--- src/rtl/flag_mon_pkg.sv ---
// rtl/flag_mon_pkg.sv - shared state encoding for the windowed flag monitor
package flag_mon_pkg;

  typedef enum logic [2:0] {
    IDLE    = 3'd0,
    AT1     = 3'd1,
    AT0     = 3'd2,
    INVALID = 3'd3,
    STORE1  = 3'd4,
    STORE0  = 3'd5,
    ERR     = 3'd6
  } state_t;

endpackage

--- src/rtl/flag_window_ch.sv ---
// rtl/flag_window_ch.sv - one channel: window FSM, run-length check, capture and error counter
import flag_mon_pkg::*;

module flag_window_ch #(
  parameter int MIN_LEN = 1,
  parameter int CNT_W   = 8
) (
  input  logic             clk,
  input  logic             reset,
  input  logic             i_window,
  input  logic             i_flag_in,
  input  logic             i_cnt_clr,
  output logic             o_flag_out,
  output logic             o_upd,
  output logic             o_err,
  output logic [CNT_W-1:0] o_err_cnt
);

  localparam int               LEN_W   = $clog2(MIN_LEN + 1);
  localparam logic [LEN_W-1:0] LEN_MIN = LEN_W'(MIN_LEN);
  localparam logic [CNT_W-1:0] CNT_MAX = '1;

  state_t           r_state;
  state_t           w_next;
  logic [LEN_W-1:0] r_len;
  logic [LEN_W-1:0] w_len_next;
  logic             w_match;

  assign w_match = ((r_state == AT1) == i_flag_in);

  always_comb begin
    w_next     = IDLE;
    w_len_next = r_len;
    case (r_state)
      // Single-cycle result states behave like IDLE so a new window may open immediately
      IDLE, STORE1, STORE0, ERR: begin
        if (i_window) begin
          w_next     = i_flag_in ? AT1 : AT0;
          w_len_next = LEN_W'(1);
        end
      end
      AT1, AT0: begin
        if (i_window) begin
          if (w_match) begin
            w_next = r_state;
            if (r_len < LEN_MIN) w_len_next = r_len + 1'b1;
          end else begin
            w_next = INVALID;
          end
        end else if (r_len >= LEN_MIN) begin
          w_next = (r_state == AT1) ? STORE1 : STORE0;
        end else begin
          w_next = ERR;
        end
      end
      INVALID: w_next = i_window ? INVALID : ERR;
      default: w_next = IDLE;
    endcase
  end

  always_ff @(posedge clk) begin
    if (reset) begin
      r_state    <= IDLE;
      r_len      <= '0;
      o_flag_out <= 1'b0;
      o_upd      <= 1'b0;
      o_err      <= 1'b0;
      o_err_cnt  <= '0;
    end else begin
      r_state <= w_next;
      r_len   <= w_len_next;
      o_upd   <= (w_next == STORE1) || (w_next == STORE0);
      o_err   <= (w_next == ERR);
      if (w_next == STORE1)      o_flag_out <= 1'b1;
      else if (w_next == STORE0) o_flag_out <= 1'b0;
      // Count the visible err pulse; a clear in the same cycle takes priority
      if (i_cnt_clr)                        o_err_cnt <= '0;
      else if (o_err && o_err_cnt != CNT_MAX) o_err_cnt <= o_err_cnt + 1'b1;
    end
  end

endmodule

--- src/rtl/flag_window_monitor.sv ---
// rtl/flag_window_monitor.sv - N independent windowed flag monitors with packed outputs
import flag_mon_pkg::*;

module flag_window_monitor #(
  parameter int N_CH    = 4,
  parameter int MIN_LEN = 1,
  parameter int CNT_W   = 8
) (
  input  logic                  clk,
  input  logic                  reset,
  input  logic [N_CH-1:0]       i_window,
  input  logic [N_CH-1:0]       i_flag_in,
  input  logic                  i_cnt_clr,
  output logic [N_CH-1:0]       o_flag_out,
  output logic [N_CH-1:0]       o_upd,
  output logic [N_CH-1:0]       o_err,
  output logic [N_CH*CNT_W-1:0] o_err_cnt
);

  genvar g;
  generate
    for (g = 0; g < N_CH; g++) begin : g_ch
      flag_window_ch #(
        .MIN_LEN (MIN_LEN),
        .CNT_W   (CNT_W)
      ) u_ch (
        .clk        (clk),
        .reset      (reset),
        .i_window   (i_window[g]),
        .i_flag_in  (i_flag_in[g]),
        .i_cnt_clr  (i_cnt_clr),
        .o_flag_out (o_flag_out[g]),
        .o_upd      (o_upd[g]),
        .o_err      (o_err[g]),
        .o_err_cnt  (o_err_cnt[g*CNT_W +: CNT_W])
      );
    end
  endgenerate

endmodule

--- config.mk ---
export PLATFORM = asap7
export DESIGN_NAME = flag_window_monitor
export DESIGN_NICKNAME = d
export VERILOG_FILES = /design/src/rtl/flag_mon_pkg.sv /design/src/rtl/flag_window_ch.sv /design/src/rtl/flag_window_monitor.sv
export SDC_FILE = /design/constraint.sdc
export NUM_CORES = 1
export LEC_CHECK = 0
export CORE_UTILIZATION = 63
export CORNER = TC
export CTS_CLUSTER_DIAMETER = 40
export DETAILED_ROUTE_END_ITERATION = 6
export DONT_BUFFER_PORTS = 1
export GPL_ROUTABILITY_DRIVEN = 0
export PLACE_DENSITY = 0.88
export SLEW_MARGIN = 15
export SYNTH_ARGS = -nofsm -noshare
export SYNTH_HDL_FRONTEND = slang
export SYNTH_SLANG_ARGS = --single-unit
--- constraint.sdc ---
# times in ps, capacitances in fF
create_clock -name clk -period 300 [get_ports clk]
set_input_delay 75 -clock clk [delete_from_list [all_inputs] [get_ports clk]]
set_output_delay 75 -clock clk [all_outputs]
set_load 2 [all_outputs]
==> results of run 1 <==
## flip-flops by register name (all words and copies together), names as in the netlist
register              cells
g_ch.u_ch.o_err           4
g_ch.u_ch.r_len           4
g_ch.u_ch.o_flag_out      4
g_ch.u_ch.o_upd           4
g_ch.u_ch.r_state        12
g_ch.u_ch.o_err_cnt      32
## power breakdown
part | internal [mW] | leakage [nW] | total [mW] | switching, mW
clock network | 0.122 | 2.66 | 0.208 | 0.0854
logic | 0.0271 | 21.9 | 0.0492 | 0.0220
registers | 0.246 | 13.3 | 0.259 | 0.0135
## routing by layer
layer	GRT usage, %	vias up	wire (um)
M1	-	1193	-
M2	17.4	1519	258
M3	14.9	162	328
M4	3.16	43	63
M5	3.48	0	33
M6	0	0	0
M7	0	-	0
## what timing repair did
| action | in CTS | in global routing |
|---|---|---|
| resized for setup | 0 | 0 |
| endpoints found under the hold margin | 1 | 2 |
| hold buffers | 1 | 1 |
## through the flow
stage | hold slack [ps] | worst slack (ps) | total power, mW | util, % | instances
2_1_floorplan | 58.7 | 60.8 | 0.320 | - | 364
3_3_place_gp | 61.3 | 54.9 | 0.318 | 65.4 | 397
4_1_cts | 1.35 | 47.9 | 0.517 | 68.5 | 414
6_report | 6.36 | 49.5 | 0.517 | 68.6 | 415
5_1_grt | 0.497 | 41.6 | 0.529 | 68.6 | 415
3_5_place_dp | 62.0 | 51.1 | 0.318 | 65.4 | 397
## kinds of logic (layout without fill, tap and decap cells)
kind of cell,after synthesis,count (layout),share of synthesized area (%)
AOI/OAI and AO/OA,82,82,21.8
buffers and inverters,97,88,11.6
xor gates and xnor gates,7,7,2.53
DFF,60,60,39.5
and+or+nand+nor,118,118,24.6
## worst register-to-register path, stage by stage (launching register included)
cell and delay [ps]:
DFFHQNx1_ASAP7_75t_R 70, OR4x1_ASAP7_75t_R 65, OR4x1_ASAP7_75t_R 58, NAND2x1_ASAP7_75t_R 16
AND3x2_ASAP7_75t_R 29
## cells in the final DEF (no fill, tap or decap)
| cell type | Yosys | final |
|---|---|---|
| INVx1_ASAP7_75t_R | 69 | 69 |
| DFFHQNx1_ASAP7_75t_R | 60 | 60 |
| NOR2x1_ASAP7_75t_R | 25 | 25 |
| OR3x1_ASAP7_75t_R | 19 | 19 |
| OA21x2_ASAP7_75t_R | 18 | 18 |
| OR4x1_ASAP7_75t_R | 16 | 16 |
| OA211x2_ASAP7_75t_R | 16 | 16 |
| NAND2x1_ASAP7_75t_R | 16 | 16 |
| AND2x2_ASAP7_75t_R | 14 | 14 |
| AND3x1_ASAP7_75t_R | 13 | 13 |
| OAI21x1_ASAP7_75t_R | 11 | 11 |
| BUFx2_ASAP7_75t_R | 25 | 11 |
| AO22x1_ASAP7_75t_R | 8 | 8 |
| AO21x1_ASAP7_75t_R | 7 | 7 |
| AOI21x1_ASAP7_75t_R | 7 | 7 |
| OR5x1_ASAP7_75t_R | 5 | 5 |
| AOI211x1_ASAP7_75t_R | 5 | 5 |
| AO32x1_ASAP7_75t_R | 5 | 5 |
| OA33x2_ASAP7_75t_R | 4 | 4 |
| OR2x2_ASAP7_75t_R | 4 | 4 |
| XNOR2x2_ASAP7_75t_R | 4 | 4 |
| XOR2x2_ASAP7_75t_R | 3 | 3 |
| AND4x1_ASAP7_75t_R | 3 | 3 |
| BUFx4f_ASAP7_75t_R | 0 | 3 |
| BUFx10_ASAP7_75t_R | 0 | 3 |
| NOR3x1_ASAP7_75t_R | 2 | 2 |
| AO221x1_ASAP7_75t_R | 1 | 1 |
| AND3x2_ASAP7_75t_R | 1 | 1 |
| BUFx24_ASAP7_75t_R | 0 | 1 |
| BUFx3_ASAP7_75t_R | 2 | 1 |
## area by class of cell
type | count | area share (%)
multi-input combinational | 207 | 46.9
sequential | 60 | 37.8
inverter | 69 | 6.53
clock buffer | 16 | 4.45
tap | 60 | 3.78
timing repair buffer | 3 | 0.505
## final timing paths
kind	slack (ps)	depth (start not counted)	startpoint	end
worst max-delay path	50	1	g_ch[0].u_ch.o_err	o_err[0]
worst min-delay path	6	1	reset	g_ch[1].u_ch.r_state[1]
worst max register to register	51	4	g_ch[0].u_ch.o_err_cnt[1]	g_ch[0].u_ch.o_err_cnt[6]
worst min register to register	61	1	g_ch[3].u_ch.o_err_cnt[7]	g_ch[3].u_ch.o_err_cnt[7]
==> impl_metrics.ini, run 1 <==
[sta]
worstMarginPinSlew_ps = 90.6
timing.max_slew.rel_slack_pct = 71.7
period_minus_slack_ps = 250
setup_tns_ps = 0
drv_slew = 0
rsz_0062_raised_after_global_routing = no
final-hold-violation-count = 0
setup_viol_count_final = 0
min_period_over_period_pct = 83.5
final_skew_ps = 6.12
clock.fmax_ghz = 3.99

[critical_path]
critical_path.max_fanout = 7
worstPathCellList = INVx1
required_ps = 225
cp_max_stage_cell = DFFHQNx1_ASAP7_75t_R
timing.critical_path.max_delay_family = flip-flops
cp_num_buf_inv = 1
worst_setup_path_start_kind = flop
data_arrival_time_of_the_critical_path_ps = 175
timing.critical_path.to_type = output port
critPathKind = flop to output port
worst_path_largest_cell_delay_ps = 81

[finish]
num-fill-cells = 351
final_design_area_no_fill_um2 = 46.2
final_layout_size_suffix_gt1_share_pct = 23.4
seq_area_um2 = 17.5
multi_input_comb_area_um2 = 21.7
layout.nets = 361
diode_insertion_count_for_antenna_repair = 0
flow.area_growth_from_synthesis_pct = 4.27

[grt]
first_global_vias = 2651
largest_net_degree_at_the_start_of_global_routing = 30
grt_remaining_overflow = 0
wire_length_of_the_first_global_routing_pass_um = 1140
gr-usage-all-layers_pct = 7.95

[yosys]
synth_top_cells_by_count = INVx1_ASAP7_75t_R (69), DFFHQNx1_ASAP7_75t_R (60), BUFx2_ASAP7_75t_R (25), NOR2x1_ASAP7_75t_R (25), OR3x1_ASAP7_75t_R (19)
synth_largest_type_area_fraction_pct = 39.5
ys_seq_elements = 60
synth.lib_cells_used.distinct = 28
synth.top_cells.by_area = DFFHQNx1_ASAP7_75t_R (39%), INVx1_ASAP7_75t_R (6.8%), NOR2x1_ASAP7_75t_R (4.9%)
syn_nets = 375
cell_area_after_synthesis_um2 = 44.3
synth_most_common_cell = INVx1_ASAP7_75t_R
synth-main-ff-cell = DFFHQNx1_ASAP7_75t_R
seq_area_frac_synth_pct = 39.5
synth-async-reset-ratio_pct = 0
synth_area_leader_cell = DFFHQNx1_ASAP7_75t_R
synthesis.area_per_instance_um2 = 0.122
post_synthesis_cells = 364
yosys_warnings = 1

[drt]
final_antenna_net_count = 0
route.final.wire_length_um = 684
number_of_vias_in_the_routed_layout = 2917
drt-initial-drc-count = 82
firstDrtPassIters = 3
post_detailed_route_via_to_cell_ratio = 7.03
detail_route.drc_violations = 0
wl_per_cell_um = 1.65

[status]
outcome = completed

[power]
irDropWorstVdd_v = 0.00407
total_leakage_power_nw = 37.8
power-per-cell-area_nw_per_um2 = 11200

[cts]
insertion_delay_ps = 61
clk_root_buffer_cell = BUFx2_ASAP7_75t_R
number_of_buffers_inserted_to_repair_setup_after_cts = 0
clk_pin_slew_ps = 32
tritoncts_num_sinks = 60
clock_tree_from_tritoncts = done
tritoncts.num_buffers = 9
htree_levels = 3
clockBufferDepth = 2

[floorplan]
start_util_pct = 65.8
core-area_um2 = 67.4
die_area_um2 = 108
die_width_um = 10.4
dieHeight_um = 10.4
std_cell_rows = 30
boundaryPins = 55

[placed_design]
detailed_place_hpwl_um = 510
placedInstanceArea_um2 = 44.0
buffer_ports.inserted = 0

[run]
cap_violations = 0

[min_path]
min-delay-path-class = input port to flop
(Power assumes the default switching activity.)
==> inputs of run 2 (changes only) <==
--- a/config.mk
+++ b/config.mk
@@ -5,13 +5,14 @@
 export SDC_FILE = /design/constraint.sdc
 export NUM_CORES = 1
 export LEC_CHECK = 0
-export CORE_UTILIZATION = 63
+export ABC_AREA = 1
+export CORE_UTILIZATION = 57
 export CORNER = TC
 export CTS_CLUSTER_DIAMETER = 40
 export DETAILED_ROUTE_END_ITERATION = 6
 export DONT_BUFFER_PORTS = 1
 export GPL_ROUTABILITY_DRIVEN = 0
-export PLACE_DENSITY = 0.88
+export PLACE_DENSITY = 0.85
 export SLEW_MARGIN = 15
 export SYNTH_ARGS = -nofsm -noshare
 export SYNTH_HDL_FRONTEND = slang
==> constraint.sdc (replaced) <==
# times in ps, capacitances in fF
create_clock -name clk -period 200 [get_ports clk]
set_input_delay 50 -clock clk [delete_from_list [all_inputs] [get_ports clk]]
set_output_delay 50 -clock clk [all_outputs]
set_load 2 [all_outputs]
==> run 2 against run 1 <==
  * The flow now finishes with violations (setup timing)
  * Clock power up 43%
  * Sequential power up 49%
  * Clock-buffer cell count down 1
  * Critical path type is now flop to flop
  * Setup slack worse by 80 ps
  * Largest cell class unchanged
==> impl_metrics.ini, run 2 <==
[status]
outcome = finished, violations left
violations = setup timing

[critical_path]
critPathKind = flop to flop
timing.critical_path.max_delay_family = simple AND/OR/NAND/NOR gates
worst_path_largest_cell_delay_ps = 68
cp_max_stage_cell = DFFHQNx1_ASAP7_75t_R
required_ps = 249
data_arrival_time_of_the_critical_path_ps = 280
worstPathCellList = NOR2x2 -> NAND2x2 -> NOR2x2 -> AND3x4 -> NOR2x2 -> BUFx6f -> NAND2x2 -> AOI21x1
cp_num_buf_inv = 1
worst_setup_path_start_kind = flop
critical_path.max_fanout = 4
timing.critical_path.to_type = flop
critical_path.most_common_cell = NOR2x2_ASAP7_75t_R

[floorplan]
start_util_pct = 59.1
boundaryPins = 55
std_cell_rows = 34
die_area_um2 = 131
dieHeight_um = 11.5
die_width_um = 11.5
core-area_um2 = 86.3

[finish]
final_layout_size_suffix_gt1_share_pct = 49.6
flow.area_growth_from_synthesis_pct = 36.2
diode_insertion_count_for_antenna_repair = 0
commonest_cells_after_routing_fill_and_taps_aside = BUFx3_ASAP7_75t_R (116), DFFHQNx1_ASAP7_75t_R (60), NOR2x1_ASAP7_75t_R (47)
layout.nets = 581
mostFrequentLayoutCell = BUFx3_ASAP7_75t_R
final_design_area_no_fill_um2 = 69.5
largest_reg_flops = 32
largestRegisters = g_ch.u_ch.o_err_cnt (32), g_ch.u_ch.r_state (12)
register_with_the_most_flip_flops = g_ch.u_ch.o_err_cnt
num-fill-cells = 375

[cts]
tritoncts.num_buffers = 9
clock_tree_from_tritoncts = done
insertion_delay_ps = 64
tritoncts_num_sinks = 60
clockBufferDepth = 2
htree_levels = 3
clk_pin_slew_ps = 33
clk_root_buffer_cell = BUFx2_ASAP7_75t_R

[power]
irDropWorstVdd_v = 0.00471
pwr-share-clk_pct = 33.5
p_sw_share_pct = 29.4
power-per-cell-area_nw_per_um2 = 12800
power.share.combinational_pct = 23.3
totalPowerFinal_mw = 0.889
total_leakage_power_nw = 78.9
netSwitchingPower_mw = 0.261
seq_power_share_pct = 43.3
pint_mw = 0.628

[yosys]
yosys_warnings = 1
synth_area_leader_cell = DFFHQNx1_ASAP7_75t_R
synth_largest_type_area_fraction_pct = 34.3
seq_area_frac_synth_pct = 34.3
ys_seq_elements = 60
synthesis.area_per_instance_um2 = 0.117
synth.lib_cells_used.distinct = 30
synth.top_cells.by_area = DFFHQNx1_ASAP7_75t_R (34%), AOI21x1_ASAP7_75t_R (9.8%), NAND2x1_ASAP7_75t_R (9.4%)
synth-async-reset-ratio_pct = 0
syn_nets = 446
synth_top_cells_by_count = INVx1_ASAP7_75t_R (67), DFFHQNx1_ASAP7_75t_R (60), NAND2x1_ASAP7_75t_R (55)
synth_most_common_cell = INVx1_ASAP7_75t_R
cell_area_after_synthesis_um2 = 51.0
post_synthesis_cells = 435
synth-main-ff-cell = DFFHQNx1_ASAP7_75t_R

[sta]
setup_tns_ps = -1139
min_period_over_period_pct = 115
final-hold-violation-count = 0
drv_slew = 0
worstMarginPinSlew_ps = 97.3
setup_viol_count_final = 84
rsz_0062_raised_after_global_routing = yes
worst_slack_ps = -30.5
final_skew_ps = 6.27
period_minus_slack_ps = 230
timing.max_slew.rel_slack_pct = 69.6
clock.fmax_ghz = 4.34

[drt]
drt-initial-drc-count = 26
post_detailed_route_via_to_cell_ratio = 6.12
wl_per_cell_um = 1.68
final_antenna_net_count = 0
wl_m4_um = 100
m3WireLength_um = 579
drt-m2-wl_um = 363
number_of_vias_in_the_routed_layout = 3935
route.final.wire_length_um = 1080
firstDrtPassIters = 2
detail_route.drc_violations = 0

[grt]
grt_remaining_overflow = 0
gr-usage-all-layers_pct = 9.64
wire_length_of_the_first_global_routing_pass_um = 1670
largest_net_degree_at_the_start_of_global_routing = 22
first_global_vias = 3804

[min_path]
min-delay-path-class = input port to flop

[run]
cap_violations = 0

[placed_design]
detailed_place_hpwl_um = 728
buffer_ports.inserted = 0
placedInstanceArea_um2 = 59.7
run 2: cell types whose count changed in the layout (fill, tap and decap cells not counted), sizes merged, moves of 7 or more:
cell	before	now
AND2	14	23
AO21	7	19
AO22	8	0
AOI21	7	43
BUF	19	159
INV	69	83
NAND2	16	56
NOR2	25	55
OA211	16	0
OAI21	11	23
OR3	19	1
OR4	16	1
XOR2	3	10
run 2: area by class of cell:
class	instances	area, um2	area share [%]
multi-input combinational	273	29.7	42.7
sequential	60	17.5	25.2
timing repair buffer	144	13.9	20.0
inverter	82	4.58	6.59
tap	68	1.98	2.85
clock buffer	15	1.81	2.60
clock inverter	1	0.0729	0.105
run 2: logic make-up after synthesis:
family          count (synthesis)  synth area share, %
simple gates                  159                 29.0
compound gates                102                 22.2
buf+inv                       102                 10.8
flops                          60                 34.3
xor+xnor                       10                 3.14
fa+ha+maj                       2                0.515
run 2: stage by stage:
| step | util, % | instances | hold WS [ps] | setup WS (ps) |
|---|---|---|---|---|
| floorplan | - | 435 | 51.3 | -40.2 |
| global placement | 69.3 | 570 | 46.4 | -20.6 |
| detailed placement | 69.3 | 570 | 46.6 | -26.8 |
| CTS | 77.5 | 623 | 1.90 | -26.8 |
| global route | 80.5 | 643 | 1.23 | -39.8 |
| finish | 80.5 | 643 | 6.58 | -30.5 |
run 2: final timing paths:
kind,start,end,slack (ps),cells past startpoint
max,g_ch[2].u_ch.o_err_cnt[1],g_ch[2].u_ch.o_err_cnt[5],-30,8
min,i_flag_in[0],g_ch[0].u_ch.r_state[0],7,3
max reg2reg,g_ch[2].u_ch.o_err_cnt[1],g_ch[2].u_ch.o_err_cnt[5],-30,8
min reg2reg,g_ch[0].u_ch.r_len,g_ch[0].u_ch.r_len,54,1
run 2: layer usage:
layer	part of all wire, %	vias up	track usage [%]
M7	0	-	0
M6	0	0	0
M5	3.2	0	3.08
M4	9.3	42	3.85
M3	54	174	21.6
M2	34	2108	18.1
M1	-	1611	-
run 2: timing repair:
item | in CTS | in global routing
setup buffers | 34 | 19
gates resized for setup | 64 | 22
endpoints found under the setup margin | 84 | 91
pin swaps | 43 | 30
cloned | 0 | 0
hold endpoints to repair | 18 | 1
hold buffers | 4 | 1
run 2: worst min-delay path, stage by stage:
cell                 delay (ps)
AOI21x1_ASAP7_75t_R           8
AND2x2_ASAP7_75t_R           20
NOR2x1_ASAP7_75t_R            9
run 2: power groups by stage:
stage	Combinational (mW)	Clock, mW	Sequential, mW
6_report	0.207	0.298	0.385
5_1_grt	0.216	0.309	0.385
4_1_cts	0.198	0.297	0.385
3_5_place_dp	0.179	0	0.401
3_3_place_gp	0.176	0	0.401
2_1_floorplan	0.141	0	0.402
